`src/rtl/bcp_pkg.sv`:
```
// Shared types and constants for the BCP clause scanner and its literal tracker.
package bcp_pkg;

  localparam int MAX_LITS = 8;
  localparam int SEL_W    = $clog2(MAX_LITS);

  typedef enum logic [1:0] {
    RES_SAT      = 2'b00,
    RES_UNIT     = 2'b01,
    RES_CONFLICT = 2'b10,
    RES_UNRES    = 2'b11
  } bcp_res_e;

  typedef enum logic [1:0] {
    IDLE = 2'b00,
    SCAN = 2'b01,
    DONE = 2'b10
  } scan_state_e;

  // A true literal dominates; otherwise the unassigned count decides.
  function automatic bcp_res_e classify(input logic any_true, input logic [1:0] unassigned_cnt);
    bcp_res_e res;
    if (any_true) begin
      res = RES_SAT;
    end else if (unassigned_cnt == 2'd0) begin
      res = RES_CONFLICT;
    end else if (unassigned_cnt == 2'd1) begin
      res = RES_UNIT;
    end else begin
      res = RES_UNRES;
    end
    return res;
  endfunction

endpackage

```
`src/rtl/bcp_lit_tracker.sv`:
```
// Accumulates per-clause literal statistics; outputs already fold in the literal
// presented this cycle so the scanner can classify on the final literal's cycle.
module bcp_lit_tracker
  import bcp_pkg::*;
(
  input  logic             i_clk,
  input  logic             i_rst,
  input  logic             i_clear,
  input  logic             i_en,
  input  logic [SEL_W-1:0] i_idx,
  input  logic             i_lit_assigned,
  input  logic             i_lit_value,
  output logic             o_any_true,
  output logic [1:0]       o_unassigned_cnt,
  output logic [SEL_W-1:0] o_first_idx
);

  logic             r_any_true;
  logic [1:0]       r_cnt;
  logic [SEL_W-1:0] r_first_idx;

  logic             w_any_true;
  logic [1:0]       w_cnt;
  logic [SEL_W-1:0] w_first_idx;

  always_comb begin
    w_any_true  = r_any_true;
    w_cnt       = r_cnt;
    w_first_idx = r_first_idx;
    if (i_en) begin
      if (i_lit_assigned) begin
        if (i_lit_value) begin
          w_any_true = 1'b1;
        end else begin
          w_any_true = r_any_true;
        end
      end else begin
        if (r_cnt == 2'd0) begin
          w_first_idx = i_idx;
        end else begin
          w_first_idx = r_first_idx;
        end
        // Saturate at 2: the classification only needs zero / one / many.
        if (r_cnt != 2'd2) begin
          w_cnt = r_cnt + 2'd1;
        end else begin
          w_cnt = r_cnt;
        end
      end
    end else begin
      w_any_true  = r_any_true;
    end
  end

  always_ff @(posedge i_clk or posedge i_rst) begin
    if (i_rst) begin
      r_any_true  <= 1'b0;
      r_cnt       <= 2'd0;
      r_first_idx <= '0;
    end else if (i_clear) begin
      r_any_true  <= 1'b0;
      r_cnt       <= 2'd0;
      r_first_idx <= '0;
    end else if (i_en) begin
      r_any_true  <= w_any_true;
      r_cnt       <= w_cnt;
      r_first_idx <= w_first_idx;
    end else begin
      r_any_true  <= r_any_true;
      r_cnt       <= r_cnt;
      r_first_idx <= r_first_idx;
    end
  end

  assign o_any_true       = w_any_true;
  assign o_unassigned_cnt = w_cnt;
  assign o_first_idx      = w_first_idx;

endmodule

```
`src/rtl/bcp_clause_scanner.sv`:
```
// Walks up to MAX_LITS literals of one clause through the external literal muxes
// and returns SAT / UNIT / CONFLICT / UNRES over a valid/ready handshake.
module bcp_clause_scanner
  import bcp_pkg::*;
#(
  parameter int LEN_W = 4
) (
  input  logic             i_clk,
  input  logic             i_rst,
  input  logic             i_start,
  input  logic [LEN_W-1:0] i_clause_len,
  input  logic             i_abort,
  output logic [SEL_W-1:0] o_sel,
  input  logic             i_lit_assigned,
  input  logic             i_lit_value,
  output logic             o_busy,
  output logic             o_res_valid,
  input  logic             i_res_ready,
  output logic [1:0]       o_res_code,
  output logic [SEL_W-1:0] o_unit_idx
);

  localparam logic [LEN_W-1:0] LP_MAX_LEN = LEN_W'(MAX_LITS);

  scan_state_e      r_state;
  logic [SEL_W-1:0] r_idx;
  logic [SEL_W-1:0] r_last;
  logic             r_busy;
  logic             r_res_valid;
  bcp_res_e         r_res_code;
  logic [SEL_W-1:0] r_unit_idx;

  logic [LEN_W-1:0] w_len_clamped;
  logic [SEL_W-1:0] w_last;
  logic             w_en;
  logic             w_clear;
  logic             w_scan_end;
  logic             w_any_true;
  logic [1:0]       w_cnt;
  logic [SEL_W-1:0] w_first_idx;
  bcp_res_e         w_res_code;
  logic [SEL_W-1:0] w_unit_idx;

  always_comb begin
    if (i_clause_len > LP_MAX_LEN) begin
      w_len_clamped = LP_MAX_LEN;
    end else begin
      w_len_clamped = i_clause_len;
    end
    w_last = SEL_W'(w_len_clamped - LEN_W'(1));
  end

  // Tracker update/clear strobes; abort and a completed handshake both wipe it.
  always_comb begin
    w_en    = (r_state == SCAN) && !i_abort;
    w_clear = 1'b0;
    if (r_state != IDLE && i_abort) begin
      w_clear = 1'b1;
    end else if (r_state == DONE && r_res_valid && i_res_ready) begin
      w_clear = 1'b1;
    end else begin
      w_clear = 1'b0;
    end
  end

  bcp_lit_tracker u_tracker (
    .i_clk            (i_clk),
    .i_rst            (i_rst),
    .i_clear          (w_clear),
    .i_en             (w_en),
    .i_idx            (r_idx),
    .i_lit_assigned   (i_lit_assigned),
    .i_lit_value      (i_lit_value),
    .o_any_true       (w_any_true),
    .o_unassigned_cnt (w_cnt),
    .o_first_idx      (w_first_idx)
  );

  always_comb begin
    w_scan_end = w_any_true || (r_idx == r_last);
    w_res_code = classify(w_any_true, w_cnt);
    if (w_res_code == RES_UNIT || w_res_code == RES_UNRES) begin
      w_unit_idx = w_first_idx;
    end else begin
      w_unit_idx = '0;
    end
  end

  always_ff @(posedge i_clk or posedge i_rst) begin
    if (i_rst) begin
      r_state     <= IDLE;
      r_idx       <= '0;
      r_last      <= '0;
      r_busy      <= 1'b0;
      r_res_valid <= 1'b0;
      r_res_code  <= RES_SAT;
      r_unit_idx  <= '0;
    end else begin
      case (r_state)
        IDLE: begin
          if (i_start && i_clause_len == '0) begin
            r_state     <= DONE;
            r_busy      <= 1'b1;
            r_res_valid <= 1'b1;
            r_res_code  <= RES_CONFLICT;
            r_unit_idx  <= '0;
          end else if (i_start) begin
            r_state <= SCAN;
            r_busy  <= 1'b1;
            r_idx   <= '0;
            r_last  <= w_last;
          end else begin
            r_state <= IDLE;
          end
        end
        SCAN: begin
          if (i_abort) begin
            r_state <= IDLE;
            r_busy  <= 1'b0;
            r_idx   <= '0;
          end else if (w_scan_end) begin
            r_state     <= DONE;
            r_idx       <= '0;
            r_res_valid <= 1'b1;
            r_res_code  <= w_res_code;
            r_unit_idx  <= w_unit_idx;
          end else begin
            r_idx <= r_idx + SEL_W'(1);
          end
        end
        DONE: begin
          if (i_abort || (r_res_valid && i_res_ready)) begin
            r_state     <= IDLE;
            r_busy      <= 1'b0;
            r_res_valid <= 1'b0;
            r_res_code  <= RES_SAT;
            r_unit_idx  <= '0;
          end else begin
            r_state <= DONE;
          end
        end
        default: begin
          r_state     <= IDLE;
          r_idx       <= '0;
          r_busy      <= 1'b0;
          r_res_valid <= 1'b0;
          r_res_code  <= RES_SAT;
          r_unit_idx  <= '0;
        end
      endcase
    end
  end

  assign o_sel       = r_idx;
  assign o_busy      = r_busy;
  assign o_res_valid = r_res_valid;
  assign o_res_code  = r_res_code;
  assign o_unit_idx  = r_unit_idx;

endmodule

```
`config.mk`:
```
export PLATFORM = asap7
export DESIGN_NAME = bcp_clause_scanner
export DESIGN_NICKNAME = d
export VERILOG_FILES = /design/src/rtl/bcp_pkg.sv /design/src/rtl/bcp_lit_tracker.sv /design/src/rtl/bcp_clause_scanner.sv
export SDC_FILE = /design/constraint.sdc
export NUM_CORES = 1
export LEC_CHECK = 0
export ABC_AREA = 1
export BUFFER_PORTS_ARGS = -buffer_cell BUFx2_ASAP7_75t_R
export CAP_MARGIN = 10
export CELL_PAD_IN_SITES_DETAIL_PLACEMENT = 0
export CELL_PAD_IN_SITES_GLOBAL_PLACEMENT = 1
export CORE_ASPECT_RATIO = 1.75
export CORE_UTILIZATION = 35
export CORNER = WC
export DETAILED_ROUTE_END_ITERATION = 7
export PLACE_DENSITY_LB_ADDON = 0.1
export SYNTH_ARGS = -nofsm -noshare
export SYNTH_HDL_FRONTEND = slang
export SYNTH_HIERARCHICAL = 1
export SYNTH_MINIMUM_KEEP_SIZE = 0
export SYNTH_SLANG_ARGS = --single-unit
```
`constraint.sdc`:
```
# times in ps, capacitances in fF
create_clock -name i_clk -period 790 [get_ports i_clk]
set_clock_uncertainty 20 [all_clocks]
set_input_delay 118.5 -clock i_clk [delete_from_list [all_inputs] [get_ports i_clk]]
set_output_delay 118.5 -clock i_clk [all_outputs]
set_load 2 [all_outputs]
```
==> results of run 1 <==
==> per-stage QoR <==
step           setup WS [ps]  cell area [µm²]  std cells
2_1_floorplan            254             22.2        183
3_3_place_gp             203             25.4        273
3_5_place_dp             195             25.4        273
4_1_cts                  219             25.8        277
5_1_grt                  198             25.8        277
6_report                 221             25.8        277
==> power groups by stage <==
stage                     registers (mW)  logic, mW  clock network (mW)
final                             0.0376     0.0739              0.0153
after global routing              0.0384     0.0789              0.0163
after CTS                         0.0378     0.0750              0.0157
after detailed placement          0.0384     0.0747                   0
after global placement            0.0383     0.0742                   0
after floorplan                   0.0362     0.0680                   0
==> per-layer routing <==
layer  GRT usage  vias up
M1             -      562
M2        0.0964      748
M3         0.139       45
M4        0.0106       18
M5        0.0227        0
M6             0        0
M7             0        -
==> flip-flops by register name (all words and copies together), names as in the netlist <==
register and flops:
o_res_code 2, o_busy 1, r_state 2, r_last 3
u_tracker/r_any_true 1, o_sel 3, o_res_valid 1, o_unit_idx 3
u_tracker/r_cnt 2, u_tracker/r_first_idx 3
==> worst paths after layout <==
kind	startpoint	cells after the start	slack (ps)	to
hold / removal	i_rst	2	31	u_tracker/r_any_true$_DFFE_PP0P_
hold reg to reg	o_res_valid$_DFFE_PP0P_	1	68	o_res_valid$_DFFE_PP0P_
min in group i_clk	i_start	3	67	r_last[2]$_DFFE_PP0P_
setup reg to reg	r_state[0]$_DFFE_PP0P_	11	221	o_unit_idx[0]$_DFFE_PP0P_
max in group asynchronous	i_rst	2	629	r_last[2]$_DFFE_PP0P_
setup / recovery	r_state[0]$_DFFE_PP0P_	11	221	o_unit_idx[0]$_DFFE_PP0P_
==> worst max-delay path, stage by stage (launching register included) <==
cell         delay (ps)
DFFASRHQNx1         116
INVx1                48
AND3x1               84
INVx3                27
NOR2x2               35
NAND2x1              28
NAND2x1              25
OR2x2                33
AND3x1               50
AND2x2               42
NAND3x1              18
NAND2x1              22
==> layout by cell type, fill, tap and decap left out <==
master / instances
NAND3x1: 9
INVx3: 2
AND2x2: 7
INVx1: 27
OAI21x1: 12
OA21x2: 5
OR2x2: 2
AO21x1: 6
XOR2x2: 2
DFFASRHQNx1: 21
BUFx10: 1
AOI21x1: 11
BUFx2: 23
INVx2: 2
OR3x1: 3
NOR2x1: 12
AND3x4: 1
XOR2x1: 1
AND3x1: 3
AND5x1: 1
NAND2x1: 25
XNOR2x2: 3
NAND2x2: 1
TIEHIx1: 21
NOR2x2: 2
==> cell type report <==
type / instances / area [µm²]
Clock buffer: 4 / 0.423
Sequential cell: 21 / 7.96
Tie cell: 21 / 0.919
Timing Repair Buffer: 20 / 1.46
Multi-Input combinational cell: 106 / 11.4
Tap cell: 74 / 2.16
Inverter: 31 / 1.44
Fill cell: 315 / 32.5
==> cells by family after synthesis <==
kind of cell / count (synthesis) / share of synthesized area
other cells: 2 / 0.00409
compound gates: 34 / 0.174
simple gates: 66 / 0.316
xor+xnor: 6 / 0.0457
flops: 21 / 0.372
buf+inv: 35 / 0.0880
==> out/summary.txt, run 1 <==
Status = completed
TritonCTS clock tree = done
Io pins = 21
Sequential group share of total power = 0.297
Drt drc = 0
Die H = 12.3 µm
Crit Path Max Fanout = 5
Final estimated routing congestion in global placement = 0.538
Sinks on Clock Net = 21
Top FF cell, synth = DFFASRHQNx1
First DRT Iteration DRCs = 20
Die Wd = 7.91 µm
Final WL = 395 µm
Congestion Overflow GR = 0
Row count = 37
# resized after CTS = 0
Crit Path Category = flip-flop to flip-flop
Ys async rst share = 1.00
Unrepaired setup endpoints after global routing = false
Final Util = 0.443
Power density over the cells = 4910 nW/µm²
Critical Path AT = 602 ps
Area grow syn2layout = 20.7%
Final Setup Violations = 0
Clock buffer depth = 2
Max cap viols = 0
Port Buffers = 20
Library cells used by synthesis = 25
Fraction of layout instances using a drive strength above 1 = 0.251
Area leader, netlist = DFFASRHQNx1
TritonRoute pass-1 iters = 2
Gate power share = 0.583
Leak Pwr = 237 nW
Final hold vios = 0
Initial core utilization = 0.367
Internal power = 65.9 µW
CTS root buf = BUFx2
Seq/Total Area, Yosys = 0.372
Critical path endpoint category = flip-flop
Final Max Tran Viols = 0
Clock power share = 0.120
CTS H-tree depth = 1
Final worst path period share = 0.720
Overall Power = 127 µW
Syn Inst Count = 164
Post-cts hold buffer count = 0
Hold crit path type = input port to asynchronous set/reset pin
Most frequent cell after synthesis = INVx1
Vias post-DR = 1373
Sw Pwr = 60.7 µW
Slew headroom = 0.324
M4 WL = 13 µm
Sw frac = 0.479
Placeable Area = 58.3 µm²
Clk slew on worst S/H paths = 61 ps
Final ANT Viol Nets = 0
Flip-flop and latch count after synthesis = 21
CP Launch Type = flip-flop
M3 WL = 240 µm
Cell Area, Synth = 21.4 µm²
Post-CTS Setup Repair Bufs = 0
Top-area cell type share of the netlist area = 0.372
WP data required = 823 ps
Tmin final = 569 ps
Peak supply drop = 1950 µV
DRT M2 WL = 120 µm
First-pass GRT wire length = 665 µm
Total Routing Usage GR = 0.0564
Most area-consuming cells after synthesis = DFFASRHQNx1 37%, NAND2x1 10%, NAND3x1 6.8%, OAI21x1 6.5%, AOI21x1 6.0%
Vias per cell = 4.96
Clock Latency Late Sink = 72 ps
CTS Buf Count = 3
Antenna diodes = 0
WHS = 31.5 ps
Yosys warning total = 33
Synthesized area per cell = 0.130 µm²
Number of global-route vias before repair = 1449
Slew @ Worst Pin = 216 ps
Final nets = 215
Fmax = 1.76 GHz
Setup TNS = 0 ps
Dpl hpwl = 340 µm
Drt wl/cell = 1.43 µm
Largest net degree at the start of global routing = 16
Die ar. = 97.5 µm²
Top Layer Used = M5
Top cells by count, synth = 27 x INVx1, 25 x NAND2x1, 21 x DFFASRHQNx1, 12 x NOR2x1, 12 x OAI21x1
No activity file was read; power rests on OpenSTA's default activity.
==> inputs of run 2 (changes only) <==
- clock period: 790 -> 500 ps (I/O delays scaled with it)
==> run 2 against run 1 <==
Clock-buffer cell count unchanged. Clock power up 56%. Sequential power up 54%. Worst hold slack worse by 16 ps. Power up 62%. Global-route usage about the same. First-iteration DRC count down 15%. Flip-flop and latch count unchanged. Sequential share of layout area down 0.76 points. Via count up 3.1%. Fmax up 20%. Cell count up 2.5%. Critical endpoint is now o_unit_idx[2]$_DFFE_PP0P_.
==> out/summary.txt, run 2 (synthesized netlist as in run 1, its figures left out) <==
Sw Pwr = 97.2 µW
Number of global-route vias before repair = 1522
Post-CTS Setup Repair Bufs = 0
Clock buffer depth = 2
Final Setup Violations = 0
# fillers = 307
Hold crit path type = input port to asynchronous set/reset pin
Port Buffers = 20
Leak Pwr = 250 nW
Final worst path period share = 0.946
Clk slew on worst S/H paths = 59 ps
Post-cts hold buffer count = 1
CTS root buf = BUFx2
TritonCTS clock tree = done
Tmin final = 473 ps
Crit Path Category = flip-flop to flip-flop
Critical path endpoint category = flip-flop
Area taken by multi-input logic gates = 11.6 µm²
Slew @ Worst Pin = 208 ps
CTS H-tree depth = 1
Largest net degree at the start of global routing = 16
Clock Latency Late Sink = 72 ps
Dpl hpwl = 347 µm
Final nets = 222
Final ANT Viol Nets = 0
Final WL = 394 µm
Total Routing Usage GR = 0.0564
Placeable Area = 58.3 µm²
# resized after CTS = 0
Sw frac = 0.474
Drt drc = 0
Peak supply drop = 2920 µV
Status = completed
Die H = 12.3 µm
Io pins = 21
Initial core utilization = 0.367
CTS Buf Count = 3
Internal power = 108 µW
Antenna diodes = 0
Clock power share = 0.116
Most common cell after layout, fill and taps aside = BUFx2
Die ar. = 97.5 µm²
Cell Area, Placed = 26.0 µm²
Critical Path AT = 529 ps
Post-Layout Inst Area = 26.5 µm²
First DRT Iteration DRCs = 17
Row count = 37
Sinks on Clock Net = 21
Vias per cell = 4.99
Crit Path Max Fanout = 5
Area grow syn2layout = 23.8%
FF/Latch Area = 7.96 µm²
Fraction of layout instances using a drive strength above 1 = 0.286
Drt wl/cell = 1.39 µm
Fmax = 2.11 GHz
Max cap viols = 0
WP data required = 556 ps
Gate power share = 0.601
First-pass GRT wire length = 683 µm
Commonest non-fill, non-tap cells in the layout = 29 x BUFx2, 26 x INVx1, 25 x NAND2x1
TritonRoute pass-1 iters = 2
Unrepaired setup endpoints after global routing = false
Congestion Overflow GR = 0
Vias post-DR = 1416
Sequential group share of total power = 0.282
Power density over the cells = 7760 nW/µm²
CP Launch Type = flip-flop
Final hold vios = 0
Overall Power = 205 µW
Slew headroom = 0.350
Die Wd = 7.91 µm
Final estimated routing congestion in global placement = 0.555
Final Max Tran Viols = 0
-- run 2: changes by cell type in the layout (fill, tap and decap cells not counted) --
cell / previous run / this run
BUFx3: 0 / 1
AND3x1: 3 / 2
AND3x4: 1 / 2
BUFx2: 23 / 29
INVx2: 2 / 3
INVx1: 27 / 26
-- run 2: cell type report --
cell class / instances / area share
Timing Repair Buffer: 27 / 0.0749
Sequential cell: 21 / 0.301
Tap cell: 74 / 0.0815
Clock buffer: 4 / 0.0160
Inverter: 31 / 0.0551
Multi-Input combinational cell: 106 / 0.437
Tie cell: 21 / 0.0347
-- run 2: power groups by stage --
stage | logic, mW | clock network (mW) | registers [mW]
6_report | 0.123 | 0.0239 | 0.0580
5_1_grt | 0.132 | 0.0254 | 0.0589
4_1_cts | 0.125 | 0.0245 | 0.0582
3_5_place_dp | 0.125 | 0 | 0.0593
3_3_place_gp | 0.124 | 0 | 0.0590
2_1_floorplan | 0.109 | 0 | 0.0573
-- run 2: critical path, stage by stage (launching register included) --
cell and delay (ps):
DFFASRHQNx1 109, INVx2 21, AND3x1 51, BUFx3 41, NAND2x2 24, OAI21x1 31, NAND2x1 26, OR2x2 40
AND3x4 39, AND2x2 32, NAND3x1 26, NAND2x1 17
-- run 2: worst paths after layout --
path                                             startpoint                          endpoint  slack [ps]  depth (start not counted)
max in group asynchronous                             i_rst         o_res_code[1]$_DFFE_PP0P_         359                          3
max                                  r_state[0]$_DFFE_PP0P_         o_unit_idx[2]$_DFFE_PP0P_          27                         11
min reg2reg                u_tracker/r_any_true$_DFFE_PP0P_  u_tracker/r_any_true$_DFFE_PP0P_          68                          1
max reg2reg                          r_state[0]$_DFFE_PP0P_         o_unit_idx[2]$_DFFE_PP0P_          27                         11
min in group i_clk                                  i_start             r_last[2]$_DFFE_PP0P_          23                          3
min                                                   i_rst    u_tracker/r_cnt[0]$_DFFE_PP0P_          15                          3
-- run 2: per-layer routing --
layer,up-vias,wire length [µm],global-route usage
M7,-,0,0
M6,0,0,0
M3,36,248,0.141
M5,0,14,0.0189
M1,577,-,-
M2,786,118,0.0956
M4,17,12,0.0115
-- run 2: metrics by stage --
step | setup slack (ps) | util | cells | hold slack [ps] | setup TNS (ps)
after detailed placement | 16.7 | 0.446 | 279 | 69.9 | 0
final | 27.1 | 0.454 | 284 | 15.3 | 0
after global routing | 5.49 | 0.454 | 284 | 12.2 | 0
after global placement | 19.0 | 0.446 | 279 | 68.5 | 0
after floorplan | -2.12 | - | 183 | 46.0 | -6.36
after CTS | 26.9 | 0.454 | 284 | 13.7 | 0
==> inputs of run 3 (changes only) <==
--- a/config.mk
+++ b/config.mk
@@ -8,5 +8,5 @@
 export ABC_AREA = 1
 export BUFFER_PORTS_ARGS = -buffer_cell BUFx2_ASAP7_75t_R
-export CAP_MARGIN = 10
+export CAP_MARGIN = 20
 export CELL_PAD_IN_SITES_DETAIL_PLACEMENT = 0
 export CELL_PAD_IN_SITES_GLOBAL_PLACEMENT = 1
@@ -16,4 +16,5 @@
 export DETAILED_ROUTE_END_ITERATION = 7
 export PLACE_DENSITY_LB_ADDON = 0.1
+export SKIP_LAST_GASP = 1
 export SYNTH_ARGS = -nofsm -noshare
 export SYNTH_HDL_FRONTEND = slang
==> constraint.sdc (replaced) <==
# times in ps, capacitances in fF
create_clock -name i_clk -period 500 [get_ports i_clk]
set_clock_uncertainty 20 [all_clocks]
set_input_delay 25 -clock i_clk [delete_from_list [all_inputs] [get_ports i_clk]]
set_output_delay 25 -clock i_clk [all_outputs]
set_load 2 [all_outputs]
==> run 3 against run 2 <==
Non-clock buffer count increased by 12. Register-to-register slack got worse by 3 ps. Final area increased by 3.3%. Critical path depth unchanged. Via count increased by 2.0%. Power increased by 1.8%. Sequential share of layout area decreased by 0.96 points. First-iteration DRC count decreased by 65%. Clock-buffer cell count unchanged.
==> out/summary.txt, run 3 (synthesized netlist as in run 1, its figures left out) <==
Worst path cell trace = INVx2 -> AND3x1 -> BUFx3 -> NAND2x2 -> OAI21x1 -> NAND2x1 -> OR2x2 -> AND3x4 -> AND2x2 -> NAND3x1 -> NAND2x1
First-pass GRT wire length = 679 µm
Placeable Area = 58.3 µm²
Final Max Tran Viols = 0
Clock buffer depth = 2
Commonest non-fill, non-tap cells in the layout = 41 x BUFx2, 26 x INVx1, 25 x NAND2x1
# fillers = 336
Fraction of layout instances using a drive strength above 1 = 0.324
Power density over the cells = 7640 nW/µm²
Fmax = 2.10 GHz
First DRT Iteration DRCs = 6
Tmin final = 476 ps
WHS = 4.18 ps
Vias per cell = 4.88
Drt drc = 0
CTS root buf = BUFx2
Die ar. = 97.5 µm²
Unrepaired setup endpoints after global routing = false
Setup TNS = 0 ps
Leak Pwr = 264 nW
Crit path largest cell delay = 111 ps
Crit Path Max Fanout = 5
Final Setup Violations = 0
Critical Path AT = 529 ps
CP Launch Type = flip-flop
Hold crit path type = input port to asynchronous set/reset pin
Peak supply drop = 3760 µV
Drt wl/cell = 1.40 µm
Overall Power = 209 µW
Port Buffers = 20
Clk slew on worst S/H paths = 62 ps
WP data required = 553 ps
Sinks on Clock Net = 21
Die H = 12.3 µm
CTS H-tree depth = 1
Final worst path period share = 0.952
Most common cell after layout, fill and taps aside = BUFx2
Die Wd = 7.91 µm
Max cap viols = 0
Final estimated routing congestion in global placement = 0.549
Final hold vios = 0
TritonCTS clock tree = done
Slew headroom = 0.345
Final WL = 413 µm
Area grow syn2layout = 27.9%
TritonRoute pass-1 iters = 2
Antenna diodes = 0
Final nets = 234
Dpl hpwl = 349 µm
CTS Buf Count = 3
Clock Latency Late Sink = 73 ps
Status = completed
Io pins = 21
Congestion Overflow GR = 0
Slew @ Worst Pin = 210 ps
Crit Path Category = flip-flop to flip-flop
Crit path buf inv count = 2
Number of global-route vias before repair = 1498
Row count = 37
Critical path endpoint category = flip-flop
Vias post-DR = 1445
CP delay by family, top = simple AND/OR/NAND/NOR gates
CP most frequent cell = NAND2x1
CP max-delay cell = DFFASRHQNx1
Initial core utilization = 0.367
Total Routing Usage GR = 0.0568
Final ANT Viol Nets = 0
Largest net degree at the start of global routing = 16
## run 3: changes by cell type in the layout (fill, tap and decap cells not counted)
| cell | before | now |
|---|---|---|
| BUFx2 | 29 | 41 |
## run 3: power by group
part | switching (mW) | total [mW] | internal [mW]
logic | 0.0759 | 0.127 | 0.0504
registers | 0.00991 | 0.0580 | 0.0481
clock network | 0.0130 | 0.0244 | 0.0114
total | 0.0988 | 0.209 | 0.110
## run 3: final cells by class
type / instances / area [µm²] / area share
inverter: 31 / 1.46 / 0.0533
sequential: 21 / 7.96 / 0.291
timing repair buffer: 39 / 2.86 / 0.105
tie: 21 / 0.919 / 0.0336
tap: 74 / 2.16 / 0.0789
multi-input combinational: 106 / 11.6 / 0.423
clock buffer: 4 / 0.423 / 0.0155
## run 3: timing repair
| item | CTS | global route |
|---|---|---|
| resized for setup | 0 | 1 |
| endpoints found under the hold margin | 38 | 1 |
| hold buffers | 13 | 1 |
| setup endpoints to repair | 0 | 2 |
| setup buffers | 0 | 1 |
## run 3: per-stage QoR
step,area (µm²),instances,setup slack (ps),util
3_3_place_gp,25.8,277,25.1,0.443
2_1_floorplan,22.4,183,-2.12,-
4_1_cts,27.2,294,12.4,0.466
3_5_place_dp,25.8,277,22.6,0.443
6_report,27.3,296,24.2,0.469
5_1_grt,27.3,296,4.25,0.469
## run 3: metal layers
layer,routed length (µm),vias to the layer above,global-route usage,part of all wire
M7,0,-,0,0
M6,0,0,0,0
M5,9,0,0.0142,0.022
M4,11,16,0.0119,0.027
M3,261,40,0.147,0.63
M2,131,789,0.0944,0.32
M1,-,600,-,-
## run 3: worst min-delay path: stages
cell	delay [ps]
BUFx2	23
BUFx2	28
INVx1	84
## run 3: worst paths after layout
kind	slack (ps)	startpoint	to	depth (start not counted)
hold reg to reg	68	o_res_valid$_DFFE_PP0P_	o_res_valid$_DFFE_PP0P_	1
setup / recovery	24	r_state[0]$_DFFE_PP0P_	o_unit_idx[2]$_DFFE_PP0P_	11
setup reg to reg	24	r_state[0]$_DFFE_PP0P_	o_unit_idx[2]$_DFFE_PP0P_	11
min in group i_clk	7	i_res_ready	o_res_valid$_DFFE_PP0P_	5
max in group asynchronous	409	i_rst	r_state[0]$_DFFE_PP0P_	3
hold / removal	4	i_rst	o_unit_idx[2]$_DFFE_PP0P_	3
